==> config.mk <==
export PLATFORM = ihp-sg13g2
export DESIGN_NAME = paddle_motion
export DESIGN_NICKNAME = d
export VERILOG_FILES = /design/src/rtl/paddle_motion.sv
export SDC_FILE = /design/constraint.sdc
export NUM_CORES = 1
export LEC_CHECK = 0
export BUFFER_PORTS_ARGS = -buffer_cell sg13g2_buf_2
export CAP_MARGIN = 30
export CORE_UTILIZATION = 59
export CTS_BUF_LIST = sg13g2_buf_4
export CTS_CLUSTER_DIAMETER = 50
export CTS_CLUSTER_SIZE = 4
export DETAILED_ROUTE_END_ITERATION = 7
export HOLD_SLACK_MARGIN = 0.15
export PLACE_DENSITY_LB_ADDON = 0.05
export SYNTH_ARGS = -nofsm -noshare
export SYNTH_HDL_FRONTEND = slang
export SYNTH_SLANG_ARGS = --single-unit
==> constraint.sdc <==
create_clock -name clk -period 2.74 [get_ports clk]
set_input_delay 0.548 -clock clk [delete_from_list [all_inputs] [get_ports clk]]
set_output_delay 0.548 -clock clk [all_outputs]
set_load 0.03 [all_outputs]
==> src/rtl/paddle_motion.sv <==
// ---------------------------------------------------------------------------
// paddle_motion
//
// Brick-breaker paddle controller. A divided motion tick moves the paddle
// left or right with speed ramping while a key is held, handles a timed
// wide-paddle power-up (re-centred on widen/narrow), honours a freeze input,
// and draws the paddle into the VGA colour stream.
//
// Ports:
//   clk            clock
//   rst            asynchronous, active-low reset
//   move_left      left key (synchronised, active-high)
//   move_right     right key (synchronised, active-high)
//   widen_req      single-cycle power-up request
//   freeze         suspends motion and the power-up timer
//   x, y           current pixel coordinates
//   active_pixels  high inside the visible region
//   vga_color      combinational draw colour for (x, y)
//   paddle_x/y     registered top-left corner of the paddle
//   paddle_width   registered width (normal or widened)
//   paddle_height  registered height
//   paddle_dir     registered direction: 00 idle, 01 left, 10 right
// ---------------------------------------------------------------------------
module paddle_motion #(
    parameter int          TICK_DIV      = 208333,
    parameter int          SCREEN_W      = 640,
    parameter int          PADDLE_Y      = 440,
    parameter int          PADDLE_W      = 100,
    parameter int          PADDLE_WIDE_W = 160,
    parameter int          PADDLE_H      = 20,
    parameter int          MAX_SPEED     = 4,
    parameter int          ACCEL_TICKS   = 8,
    parameter int          WIDE_TICKS    = 600,
    parameter logic [23:0] COLOR         = 24'hFFFFFF,
    parameter logic [23:0] WIDE_COLOR    = 24'h00FFFF
) (
    input  logic        clk,
    input  logic        rst,
    input  logic        move_left,
    input  logic        move_right,
    input  logic        widen_req,
    input  logic        freeze,
    input  logic [9:0]  x,
    input  logic [9:0]  y,
    input  logic        active_pixels,
    output logic [23:0] vga_color,
    output logic [9:0]  paddle_x,
    output logic [9:0]  paddle_y,
    output logic [9:0]  paddle_width,
    output logic [9:0]  paddle_height,
    output logic [1:0]  paddle_dir
);

    localparam int TCW = (TICK_DIV > 1) ? $clog2(TICK_DIV) : 1;
    localparam int HW  = $clog2(ACCEL_TICKS + 1);
    localparam int SW  = $clog2(MAX_SPEED + 1);
    localparam int WTW = $clog2(WIDE_TICKS + 1);

    // Half of the width difference: widening/narrowing keeps the centre put.
    localparam logic [10:0] L_SCREEN     = 11'(SCREEN_W);
    localparam logic [10:0] L_D          = 11'((PADDLE_WIDE_W - PADDLE_W) / 2);
    localparam logic [10:0] L_WIDE_LIM   = 11'(SCREEN_W - PADDLE_WIDE_W);
    localparam logic [10:0] L_NARROW_LIM = 11'(SCREEN_W - PADDLE_W);
    localparam logic [10:0] L_PY         = 11'(PADDLE_Y);
    localparam logic [10:0] L_PH         = 11'(PADDLE_H);
    localparam logic [9:0]  RESET_X      = 10'((SCREEN_W - PADDLE_W) / 2);

    typedef enum logic [1:0] {
        ST_IDLE  = 2'b00,
        ST_LEFT  = 2'b01,
        ST_RIGHT = 2'b10
    } state_t;

    logic [TCW-1:0] r_tick_cnt;
    logic           r_tick;
    state_t         r_state;
    logic [SW-1:0]  r_speed;
    logic [HW-1:0]  r_hold;
    logic [WTW-1:0] r_timer;
    logic           r_pending;
    logic           r_wide;
    logic [9:0]     r_px;
    logic [9:0]     r_py;
    logic [9:0]     r_width;
    logic [9:0]     r_height;

    state_t         w_next_state;
    logic           w_reverse;
    logic           w_widen;
    logic [HW-1:0]  w_hold_inc;
    logic [10:0]    w_px11;
    logic [10:0]    w_step;
    logic [10:0]    w_lim;
    logic [10:0]    w_sum;
    logic [10:0]    w_move_x;
    logic [10:0]    w_wide_x;
    logic [10:0]    w_narrow_sum;
    logic [10:0]    w_narrow_x;
    logic [10:0]    w_pix_x;
    logic [10:0]    w_pix_y;
    logic           w_in_box;

    // ------------------------------------------------------------------
    // Motion tick: one-cycle pulse in the cycle after the count wraps.
    // ------------------------------------------------------------------
    always_ff @(posedge clk or negedge rst) begin
        if (!rst) begin
            r_tick_cnt <= '0;
            r_tick     <= 1'b0;
        end else if (r_tick_cnt == TCW'(TICK_DIV - 1)) begin
            r_tick_cnt <= '0;
            r_tick     <= 1'b1;
        end else begin
            r_tick_cnt <= r_tick_cnt + 1'b1;
            r_tick     <= 1'b0;
        end
    end

    // ------------------------------------------------------------------
    // Next-state and candidate positions, all in 11 bits so that sums
    // near the right edge cannot wrap before clamping.
    // ------------------------------------------------------------------
    always_comb begin
        w_next_state = ST_IDLE;
        if (move_left && !move_right)
            w_next_state = ST_LEFT;
        else if (move_right && !move_left)
            w_next_state = ST_RIGHT;

        // A reversal moves at speed 1 on the reversing tick itself.
        w_reverse  = (r_state != ST_IDLE) && (w_next_state != ST_IDLE) &&
                     (w_next_state != r_state);
        w_widen    = r_pending | widen_req;
        w_hold_inc = r_hold + 1'b1;

        w_px11 = {1'b0, r_px};
        w_step = w_reverse ? 11'd1 : 11'(r_speed);
        w_lim  = L_SCREEN - {1'b0, r_width};
        w_sum  = w_px11 + w_step;

        w_move_x = w_px11;
        if (w_next_state == ST_LEFT)
            w_move_x = (w_px11 >= w_step) ? (w_px11 - w_step) : 11'd0;
        else if (w_next_state == ST_RIGHT)
            w_move_x = (w_sum > w_lim) ? w_lim : w_sum;

        if (w_px11 < L_D)
            w_wide_x = 11'd0;
        else if ((w_px11 - L_D) > L_WIDE_LIM)
            w_wide_x = L_WIDE_LIM;
        else
            w_wide_x = w_px11 - L_D;

        w_narrow_sum = w_px11 + L_D;
        w_narrow_x   = (w_narrow_sum > L_NARROW_LIM) ? L_NARROW_LIM : w_narrow_sum;
    end

    // ------------------------------------------------------------------
    // Direction FSM, speed ramp, power-up and position.
    // ------------------------------------------------------------------
    always_ff @(posedge clk or negedge rst) begin
        if (!rst) begin
            r_state   <= ST_IDLE;
            r_speed   <= SW'(1);
            r_hold    <= '0;
            r_timer   <= '0;
            r_pending <= 1'b0;
            r_wide    <= 1'b0;
            r_px      <= RESET_X;
            r_py      <= 10'(PADDLE_Y);
            r_width   <= 10'(PADDLE_W);
            r_height  <= 10'(PADDLE_H);
        end else if (freeze) begin
            // Frozen: no motion, timer held, but requests still latch.
            r_state   <= ST_IDLE;
            r_speed   <= SW'(1);
            r_hold    <= '0;
            r_pending <= r_pending | widen_req;
        end else if (r_tick) begin
            r_state <= w_next_state;

            if (w_next_state == ST_IDLE || w_reverse) begin
                r_speed <= SW'(1);
                r_hold  <= '0;
            end else if (w_hold_inc == HW'(ACCEL_TICKS)) begin
                r_hold <= '0;
                if (r_speed != SW'(MAX_SPEED))
                    r_speed <= r_speed + 1'b1;
            end else begin
                r_hold <= w_hold_inc;
            end

            // Power-up handling replaces motion on the ticks it acts on;
            // a request wins over a simultaneous expiry. A retrigger while
            // already wide leaves the position untouched.
            r_pending <= 1'b0;
            if (w_widen) begin
                r_timer <= WTW'(WIDE_TICKS);
                if (!r_wide) begin
                    r_wide  <= 1'b1;
                    r_width <= 10'(PADDLE_WIDE_W);
                    r_px    <= w_wide_x[9:0];
                end
            end else if (r_wide && r_timer == WTW'(1)) begin
                r_wide  <= 1'b0;
                r_width <= 10'(PADDLE_W);
                r_px    <= w_narrow_x[9:0];
                r_timer <= '0;
            end else begin
                if (r_wide)
                    r_timer <= r_timer - 1'b1;
                r_px <= w_move_x[9:0];
            end
        end else begin
            r_pending <= r_pending | widen_req;
        end
    end

    // ------------------------------------------------------------------
    // Draw: zero latency from x/y against the registered geometry.
    // ------------------------------------------------------------------
    always_comb begin
        w_pix_x  = {1'b0, x};
        w_pix_y  = {1'b0, y};
        w_in_box = (w_pix_x >= w_px11) && (w_pix_x < (w_px11 + {1'b0, r_width})) &&
                   (w_pix_y >= L_PY) && (w_pix_y < (L_PY + L_PH));
        vga_color = 24'h000000;
        if (active_pixels && w_in_box)
            vga_color = r_wide ? WIDE_COLOR : COLOR;
    end

    assign paddle_x      = r_px;
    assign paddle_y      = r_py;
    assign paddle_width  = r_width;
    assign paddle_height = r_height;
    assign paddle_dir    = r_state;

endmodule

==> results of run 1 <==
## stage by stage
stage	setup slack, ps	instance area, um2	total power [mW]	hold WS [ps]	util, %
after floorplan	-322	8900	1.08	257	-
after global placement	207	8840	1.10	267	62.9
after detailed placement	157	8840	1.10	268	62.9
after CTS	13.6	9000	1.39	281	64.0
after global routing	16.8	9010	1.42	292	64.1
final	186	9010	1.38	281	64.1
## cell type report
cell class / count / share of cell area [%]
clock inverter: 4 / 0.242
sequential: 52 / 28.3
multi-input combinational: 492 / 55.1
tie: 27 / 2.17
inverter: 32 / 1.99
timing repair buffer: 117 / 10.8
clock buffer: 9 / 1.45
## layout by cell type, fill, tap and decap left out, drive strengths merged, types with 18 or more instances in the layout
master / count
nand3: 28
a22oi: 18
a21oi: 32
dfrbpq: 52
inv: 36
nor3: 21
a221oi: 24
xnor2: 25
o21ai: 76
tielo: 19
nor2: 70
nand2: 58
buf: 126
## layer usage
| metal | share of wire (%) | vias to the layer above | global-route usage (%) |
|---|---|---|---|
| Metal5 | 0.011 | - | 0 |
| Metal4 | 6.7 | 2 | 0.622 |
| Metal3 | 43 | 224 | 15.5 |
| Metal2 | 50 | 2167 | 27.0 |
| Metal1 | - | 2419 | - |
## critical path, stage by stage (launching register included)
cell and delay, ps:
dfrbpq_2 250, inv_2 80, nand2_1 120, o21ai_1 200, nand2_1 110, a21oi_2 140, mux2_1 190, nand2_1 40
a221oi_1 70, a221oi_1 160, buf_2 130, and2_2 140, buf_2 130
## where the power goes
| part | total [mW] | internal [mW] | switching (mW) |
|---|---|---|---|
| clock network | 0.291 | 0.126 | 0.165 |
| registers | 1.01 | 1.01 | 0.000779 |
| logic | 0.0812 | 0.0227 | 0.0584 |
## cell usage after synthesis, drive strengths merged
| master | n |
|---|---|
| a21o | 17 |
| a21oi | 32 |
| a221oi | 24 |
| a22oi | 18 |
| and2 | 12 |
| and3 | 9 |
| and4 | 4 |
| buf | 105 |
| dfrbpq | 52 |
| inv | 32 |
| mux2 | 11 |
| nand2 | 58 |
| nand2b | 17 |
| nand3 | 28 |
| nand3b | 4 |
| nand4 | 13 |
| nor2 | 70 |
| nor2b | 14 |
| nor3 | 21 |
| nor4 | 9 |
| o21ai | 76 |
| or2 | 10 |
| or3 | 4 |
| or4 | 2 |
| tiehi | 1 |
| tielo | 1 |
| xnor2 | 25 |
| xor2 | 14 |
## logic make-up after synthesis
| kind of cell | Yosys count | share of synthesized area (%) |
|---|---|---|
| AO/OA/AOI/OAI | 167 | 20.3 |
| AND/OR/NAND/NOR | 275 | 28.3 |
| XOR/XNOR | 39 | 6.59 |
| buffers and inverters | 137 | 12.6 |
| multiplexers | 11 | 2.32 |
| flip-flops | 52 | 29.7 |
| other | 2 | 0.169 |
## registers in the layout, indices dropped and copies added (netlist names)
| name | count |
|---|---|
| paddle_x | 10 |
| paddle_dir | 2 |
| r_hold | 4 |
| r_tick | 1 |
| r_tick_cnt | 18 |
| r_pending | 1 |
| paddle_width | 2 |
| r_timer | 10 |
| r_speed | 3 |
| r_wide | 1 |
## how the worst min path moves through the flow
stage	depth (start not counted)	end	startpoint	slack [ps]
3_5_place_dp	1	r_hold[3]	r_hold[3]	270
4_1_cts	1	r_hold[3]	r_hold[3]	280
3_3_place_gp	1	r_hold[3]	r_hold[3]	270
2_1_floorplan	1	r_hold[3]	r_hold[3]	260
6_report	1	r_hold[3]	r_hold[3]	280
5_1_grt	1	r_hold[3]	r_hold[3]	290
## timing repair
| action | in CTS | in global routing |
|---|---|---|
| resized for setup | 0 | 7 |
| pin swaps | 0 | 1 |
| endpoints found under the setup margin | 22 | 22 |
| setup buffers | 1 | 0 |
==> flow_metrics.env, run 1 <==
export IMPL_dr_total_vias=4812
export IMPL_layout_drive_gt1_share_pct=12.8
export IMPL_drtIter0Drc=378
export IMPL_first_pass_iters=5
export IMPL_end_kind="output port"
export IMPL_finalSetupTns_ps=0
export IMPL_std_cell_rows=31
export IMPL_drt_total_wl_um=18800
export IMPL_grt_usage_pct=10.4
export IMPL_synth_area_mm2=0.00859
export IMPL_r2r_slack_ps=370
export IMPL_power_density_mw_per_mm2=153
export IMPL_grt_max_degree=9
export IMPL_hold_violations=0
export IMPL_avgViaCountPerCell=6.56
export IMPL_crit_end="vga_color[21]"
export IMPL_synth_area_leaders="dfrbpq_1 30%, o21ai_1 8.0%, buf_1 6.3%"
export IMPL_crit_required_ps=2190
export IMPL_grt_pass1_vias=4667
export IMPL_dp_cells=719
export IMPL_drv_fanout=0
export IMPL_io_buffers=63
export IMPL_die_h_um=156
export IMPL_overflow=0
export IMPL_antenna_found_initial=0
export IMPL_worst_path_max_fanout=8
export IMPL_fin_crit_ps=2550
export IMPL_core_mm2=0.0141
export IMPL_nets=758
export IMPL_start_kind="flip-flop"
export IMPL_vdd_ir_drop_max_v=0.00202
export IMPL_status="finished clean"
export IMPL_gp_congestion=0.524
export IMPL_reg2reg_to="paddle_x[8]"
export IMPL_syn2layout_area_growth_pct=4.97
export IMPL_num_antenna_cells=0
export IMPL_crit_type="flip-flop to output port"
export IMPL_hpwl_um=15100
export IMPL_worstSetupStartpoint="paddle_x[5]"
export IMPL_synth_area_per_cell_um2=12.6
export IMPL_cts_sinks=52
export IMPL_well_tap_count=0
export IMPL_htree_levels=3
export IMPL_die_w_um=156
export IMPL_post_drt_wl_per_cell_um=25.6
export IMPL_numCtsBuffers=9
export IMPL_hp_class="flip-flop to flip-flop"
export IMPL_synth_cells=683
export IMPL_relSlewSlack_pct=83.1
export IMPL_clockRootBuffer="buf_4"
export IMPL_fmax_mhz=391
export IMPL_synth_distinct_cells=37
export IMPL_yosysWarnings=1
export IMPL_ys_seq_elements=52
export IMPL_leakage_nw=349
export IMPL_setup_viol=0
export IMPL_skew_ps=8.25
export IMPL_maxCapViolations=0
export IMPL_grt_pass1_wl_um=29800
export IMPL_start_util_pct=61.1
export IMPL_cts_tree="done"
export IMPL_dr_wl_metal4_um=1270
export IMPL_grt_setup_unrepaired="false"
export IMPL_wl_metal3_um=8090
export IMPL_dieArea_mm2=0.0242
export IMPL_clock_latency_ps=240
export IMPL_rr_worst_depth=13
export IMPL_postCtsHoldBufs=0
export IMPL_drc=0
export IMPL_worstPathArrival_ps=2010
export IMPL_ant_nets=0
export IMPL_drv_slew=0
export IMPL_multi_input_area_mm2=0.00496
export IMPL_regArea_mm2=0.00255
export IMPL_final_cell_count_no_fill=733
export IMPL_io_pins=93
export IMPL_wirelength_metal2_um=9440
export IMPL_yosysSeqAreaShare_pct=29.7
export IMPL_clk_pin_slew_ps=60
export IMPL_post_route_period_util_pct=93.2
export IMPL_cts_buffer_depth=2
export IMPL_fillers=794
export IMPL_worstReg2RegStart="paddle_x[1]"
export IMPL_yosys_area_top_type="dfrbpq_1"
export IMPL_synth_top_area_share_pct=29.7
export IMPL_worst_slew_pin_slew_ps=423
Power figures use the tool's default switching activity.
==> run 2: changes to the inputs <==
==> constraint.sdc (replaced) <==
create_clock -name clk -period 2.8 [get_ports clk]
set_input_delay 0.56 -clock clk [delete_from_list [all_inputs] [get_ports clk]]
set_output_delay 0.56 -clock clk [all_outputs]
set_load 0.03 [all_outputs]
==> flow_metrics.env, run 2 (synthesis results as in run 1) <==
export IMPL_status="finished clean"
export IMPL_nets=758
export IMPL_fillers=779
export IMPL_cpLargestDelayFamily="compound AO/OA/AOI/OAI gates"
export IMPL_hp_class="flip-flop to flip-flop"
export IMPL_worstPathCellList="inv_2 > nand2_1 > o21ai_1 > nand2_1 > a21oi_2 > mux2_1 > nand2_1 > a221oi_1 > a221oi_1 > buf_2 > buf_1 > buf_2"
export IMPL_crit_required_ps=2240
export IMPL_worst_slew_pin_slew_ps=373
export IMPL_worstSetupStartpoint="paddle_x[5]"
export IMPL_dp_cells=718
export IMPL_clockRootBuffer="buf_4"
export IMPL_start_kind="flip-flop"
export IMPL_critPathMaxStageDelay_ps=250
export IMPL_grt_max_degree=9
export IMPL_p_int_mw=1.13
export IMPL_vdd_ir_drop_max_v=0.00612
export IMPL_grt_pass1_vias=4596
export IMPL_worst_path_max_fanout=7
export IMPL_hold_ws_ps=284
export IMPL_num_antenna_cells=0
export IMPL_gp_congestion=0.515
export IMPL_cp_common_cell="nand2_1"
export IMPL_clk_pin_slew_ps=60
export IMPL_worstReg2RegStart="paddle_x[3]"
export IMPL_layout_common_cells="76 x o21ai_1, 67 x nor2_1, 66 x buf_2"
export IMPL_skew_ps=10.1
export IMPL_die_h_um=156
export IMPL_final_common_cell="o21ai_1"
export IMPL_clock_latency_ps=240
export IMPL_drt_total_wl_um=18500
export IMPL_regMostFlops="r_tick_cnt"
export IMPL_io_buffers=63
export IMPL_cts_buffer_depth=2
export IMPL_crit_type="flip-flop to output port"
export IMPL_power_switching_mw=0.226
export IMPL_cts_tree="done"
export IMPL_largest_reg_flops=18
export IMPL_core_mm2=0.0141
export IMPL_relSlewSlack_pct=85.1
export IMPL_power_density_mw_per_mm2=151
export IMPL_worstPathArrival_ps=1990
export IMPL_numCtsBuffers=9
export IMPL_multi_input_area_mm2=0.00496
export IMPL_std_cell_rows=31
export IMPL_leakage_nw=350
export IMPL_avgViaCountPerCell=6.54
export IMPL_first_pass_iters=4
export IMPL_pwr_share_clk_pct=21.5
export IMPL_drtIter0Drc=298
export IMPL_fmax_mhz=392
export IMPL_pwr_share_seq_pct=72.7
export IMPL_overflow=0
export IMPL_antenna_found_initial=0
export IMPL_final_cell_count_no_fill=733
export IMPL_fin_crit_ps=2550
export IMPL_maxCapViolations=0
export IMPL_setup_viol=0
export IMPL_finalCoreUtilization_pct=64.0
export IMPL_hpwl_um=15000
export IMPL_io_pins=93
export IMPL_grt_usage_pct=10.2
export IMPL_drv_fanout=0
export IMPL_post_drt_wl_per_cell_um=25.2
export IMPL_hold_violations=0
export IMPL_syn2layout_area_growth_pct=4.84
export IMPL_grt_pass1_wl_um=29200
export IMPL_dr_total_vias=4792
export IMPL_start_util_pct=61.1
export IMPL_dieArea_mm2=0.0242
export IMPL_cp_num_buf_inv=4
export IMPL_die_w_um=156
export IMPL_end_kind="output port"
export IMPL_drc=0
export IMPL_min_from="r_hold[3]"
export IMPL_regArea_mm2=0.00255
export IMPL_cpMaxStageDelayCell="dfrbpq_1"
export IMPL_well_tap_count=0
export IMPL_layout_drive_gt1_share_pct=12.3
export IMPL_combPwrFrac_pct=5.9
export IMPL_switching_share_pct=16.7
export IMPL_htree_levels=3
export IMPL_post_route_period_util_pct=91.0
export IMPL_cts_sinks=52
export IMPL_ant_nets=0
export IMPL_drv_slew=0
export IMPL_grt_setup_unrepaired="false"
==> run 2: layer usage <==
metal | part of all wire [%] | up-vias | GRT usage [%] | wire, um
Metal2 | 51 | 2186 | 26.0 | 9490
Metal1 | - | 2415 | - | -
Metal4 | 5.0 | 2 | 0.245 | 931
Metal3 | 44 | 189 | 15.7 | 8050
Metal5 | 0.032 | - | 0 | 6
==> run 2: repair_timing <==
action                     CTS  global route
setup endpoints to repair    0            23
resized for setup            0             2
hold buffers                 0             0
setup buffers                0             2
==> run 2: path summary, 6_finish.rpt <==
path	cells past startpoint	to	slack, ps
min in group asynchronous	1	r_tick_cnt[16]	560
worst min register to register	1	r_hold[3]	280
max in group asynchronous	3	r_tick_cnt[13]	1730
worst min-delay path	1	r_hold[3]	280
worst max-delay path	12	vga_color[8]	250
worst max register to register	14	paddle_x[8]	400
==> run 2: power groups by stage <==
stage	combinational [mW]	clock [mW]	sequential [mW]
6_report	0.0796	0.292	0.987
5_1_grt	0.0874	0.322	0.985
4_1_cts	0.0779	0.298	0.986
3_5_place_dp	0.0777	0	1.00
3_3_place_gp	0.0759	0	1.00
2_1_floorplan	0.0546	0	1.00
==> run 2: per-stage QoR <==
stage          TNS, ps  instance area, um2  setup WS (ps)  total power [mW]
2_1_floorplan    -2390                8900           -286              1.06
3_3_place_gp         0                8830            148              1.08
3_5_place_dp         0                8830            137              1.08
4_1_cts              0                8980           35.6              1.36
5_1_grt              0                9000           45.4              1.39
6_report             0                9000            252              1.36
==> run 2: layout make-up <==
cell class | instances | share of cell area, %
Clock inverter | 4 | 0.242
Inverter | 32 | 2.02
Timing Repair Buffer | 117 | 10.8
Clock buffer | 9 | 1.45
Tie cell | 27 | 2.18
Multi-Input combinational cell | 492 | 55.1
Sequential cell | 52 | 28.3
==> run 3: changes to the inputs <==
--- a/config.mk
+++ b/config.mk
@@ -5,15 +5,16 @@
 export SDC_FILE = /design/constraint.sdc
 export NUM_CORES = 1
 export LEC_CHECK = 0
+export ABC_AREA = 1
 export BUFFER_PORTS_ARGS = -buffer_cell sg13g2_buf_2
 export CAP_MARGIN = 30
-export CORE_UTILIZATION = 59
+export CORE_UTILIZATION = 58
 export CTS_BUF_LIST = sg13g2_buf_4
 export CTS_CLUSTER_DIAMETER = 50
-export CTS_CLUSTER_SIZE = 4
 export DETAILED_ROUTE_END_ITERATION = 7
 export HOLD_SLACK_MARGIN = 0.15
 export PLACE_DENSITY_LB_ADDON = 0.05
+export SETUP_SLACK_MARGIN = 0.15
 export SYNTH_ARGS = -nofsm -noshare
 export SYNTH_HDL_FRONTEND = slang
 export SYNTH_SLANG_ARGS = --single-unit
==> flow_metrics.env, run 3 <==
export IMPL_hp_class="flip-flop to flip-flop"
export IMPL_place_area_mm2=0.00790
export IMPL_end_kind="flip-flop"
export IMPL_die_w_um=148
export IMPL_layout_common_cells="110 x nand2_1, 89 x inv_1, 85 x nor2_1"
export IMPL_regMostFlops="r_tick_cnt"
export IMPL_num_antenna_cells=0
export IMPL_start_kind="primary input"
export IMPL_grt_usage_pct=9.50
export IMPL_grt_setup_unrepaired="false"
export IMPL_regArea_mm2=0.00255
export IMPL_skew_ps=7.37
export IMPL_ant_nets=0
export IMPL_core_mm2=0.0124
export IMPL_dr_total_vias=4188
export IMPL_syn2layout_area_growth_pct=12.4
export IMPL_grt_max_degree=9
export IMPL_combPwrFrac_pct=15.9
export IMPL_synth_ff_type="dfrbpq_1"
export IMPL_dp_cells=693
export IMPL_drt_total_wl_um=15300
export IMPL_drtIter0Drc=254
export IMPL_gp_congestion=0.485
export IMPL_r2r_slack_ps=460
export IMPL_synth_common_cells="111 x nand2_1, 87 x nor2_1, 86 x inv_1, 63 x buf_1, 52 x dfrbpq_1"
export IMPL_std_cell_rows=29
export IMPL_critPathMaxStageDelay_ps=220
export IMPL_power_mw=1.54
export IMPL_leakage_nw=289
export IMPL_post_route_period_util_pct=90.6
export IMPL_switching_share_pct=21.8
export IMPL_pwr_share_seq_pct=65.6
export IMPL_well_tap_count=0
export IMPL_wirelength_metal2_um=7960
export IMPL_reg2reg_to="paddle_x[8]"
export IMPL_highest_layer="Metal5"
export IMPL_die_h_um=148
export IMPL_synth_distinct_cells=33
export IMPL_cts_tree="done"
export IMPL_wl_metal3_um=6890
export IMPL_crit_type="primary input to flip-flop"
export IMPL_power_density_mw_per_mm2=185
export IMPL_worstReg2RegStart="paddle_dir[0]"
export IMPL_overflow=0
export IMPL_cp_common_cell="nand2_2"
export IMPL_nets=736
export IMPL_numCtsBuffers=9
export IMPL_io_buffers=63
export IMPL_grt_pass1_wl_um=24500
export IMPL_clock_latency_ps=240
export IMPL_postCtsHoldBufs=0
export IMPL_fillers=666
export IMPL_relSlewSlack_pct=78.7
export IMPL_yosys_area_top_type="dfrbpq_1"
export IMPL_fin_crit_ps=2540
export IMPL_vdd_ir_drop_max_v=0.00237
export IMPL_grt_pass1_vias=4098
export IMPL_synth_cells=646
export IMPL_clk_pin_slew_ps=50
export IMPL_avgViaCountPerCell=5.89
export IMPL_io_pins=93
export IMPL_rr_worst_depth=20
export IMPL_dieArea_mm2=0.0220
export IMPL_power_switching_mw=0.337
export IMPL_hpwl_um=12400
export IMPL_yosysMostFrequentCell="nand2_1"
export IMPL_ys_seq_elements=52
export IMPL_synth_area_per_cell_um2=11.5
export IMPL_hold_ws_ps=279
export IMPL_drc=0
export IMPL_largest_reg_flops=18
export IMPL_hold_violations=0
export IMPL_drv_slew=0
export IMPL_pwr_share_clk_pct=18.5
export IMPL_first_pass_iters=4
export IMPL_cts_sinks=52
export IMPL_dr_wl_metal4_um=466
export IMPL_htree_levels=3
export IMPL_min_from="r_tick_cnt[0]"
export IMPL_fmax_mhz=394
export IMPL_worstPathCellList="buf_2 > inv_2 > nand3_1 > nand2_2 > nor2_2 > xnor2_1 > nor2b_2 > nor2b_2 > nor3_2 > nand4_1 > buf_1 > nand2_1 > nand3_1 > nand2_1 > nand3_1 > nand2_2 > nand2_2 > o21ai_1 > nand2_1 > nand2b_1 > nand2_2"
export IMPL_worst_path_max_fanout=8
export IMPL_start_util_pct=60.2
export IMPL_dp_worst_setup_slack_ps=34.0
export IMPL_clockRootBuffer="buf_4"
export IMPL_p_int_mw=1.21
export IMPL_layout_setup_ws_ps=262
export IMPL_drv_fanout=0
export IMPL_holdPathStages=1
export IMPL_setup_viol=0
export IMPL_post_drt_wl_per_cell_um=21.6
export IMPL_final_common_cell="nand2_1"
export IMPL_maxCapViolations=0
export IMPL_status="finished clean"
export IMPL_layout_drive_gt1_share_pct=14.8
export IMPL_multi_input_area_mm2=0.00394
export IMPL_final_cell_count_no_fill=711
export IMPL_crit_required_ps=2930
export IMPL_synth_area_leaders="dfrbpq_1 34%, nand2_1 11%, nor2_1 8.5%"
export IMPL_worstPathArrival_ps=2670
export IMPL_yosysWarnings=1
export IMPL_fin_area_mm2=0.00836
export IMPL_hold_path_end="r_tick_cnt[0]"
export IMPL_worst_slew_pin_slew_ps=534
export IMPL_finalCoreUtilization_pct=67.6
export IMPL_cts_buffer_depth=2
export IMPL_antenna_found_initial=0
export IMPL_synth_top_area_share_pct=34.2
export IMPL_yosysSeqAreaShare_pct=34.2
export IMPL_cpMaxStageDelayCell="nand4_1"
export IMPL_synth_area_mm2=0.00744
export IMPL_finalSetupTns_ps=0
## run 3: cells by family after synthesis
logic type,after synthesis,synth area share (%)
buffers and inverters,153,12.9
xor gates and xnor gates,26,5.07
other,2,0.195
and+or+nand+nor,322,35.9
AOI/OAI and AO/OA,91,11.7
DFF,52,34.2
## run 3: cell type report
| cell class | instances | area share (%) |
|---|---|---|
| clock buffer | 9 | 1.56 |
| clock inverter | 4 | 0.260 |
| inverter | 89 | 5.88 |
| multi-input combinational | 439 | 47.2 |
| sequential | 52 | 30.5 |
| tie | 27 | 2.34 |
| timing repair buffer | 91 | 12.3 |
## run 3: worst max-delay path by stage
stage / slack, ps / cells after the start / end / start
3_3_place_gp: 170 / 20 / paddle_x[8] / move_left
6_report: 260 / 21 / paddle_x[8] / move_left
3_5_place_dp: 30 / 19 / paddle_x[1] / move_left
2_1_floorplan: 310 / 16 / vga_color[17] / x[1]
4_1_cts: 150 / 14 / vga_color[3] / paddle_width[6]
5_1_grt: 140 / 19 / vga_color[11] / paddle_x[1]
## run 3: worst max-delay path, delay by kind of cell
family                 cells  cell delay [ps]
buffers and inverters      3              230
XOR/XNOR                   1              140
AND/OR/NAND/NOR           16             1620
AO/OA/AOI/OAI              1              120
## run 3: power by group through the flow
stage	Clock, mW	Combinational (mW)	Sequential (mW)
6_report	0.286	0.245	1.01
5_1_grt	0.320	0.274	1.01
4_1_cts	0.296	0.235	1.01
3_5_place_dp	0	0.234	1.02
3_3_place_gp	0	0.227	1.02
2_1_floorplan	0	0.176	1.02
## run 3: repair_timing
item | CTS | global route
setup buffers | 0 | 5
resized for setup | 0 | 36
setup endpoints to repair | 0 | 29
hold endpoints to repair | 0 | 0
## run 3: metal layers
metal	global-route usage (%)	up-vias
Metal1	-	2169
Metal2	23.9	1903
Metal3	15.0	114
Metal4	0.147	2
Metal5	0	-
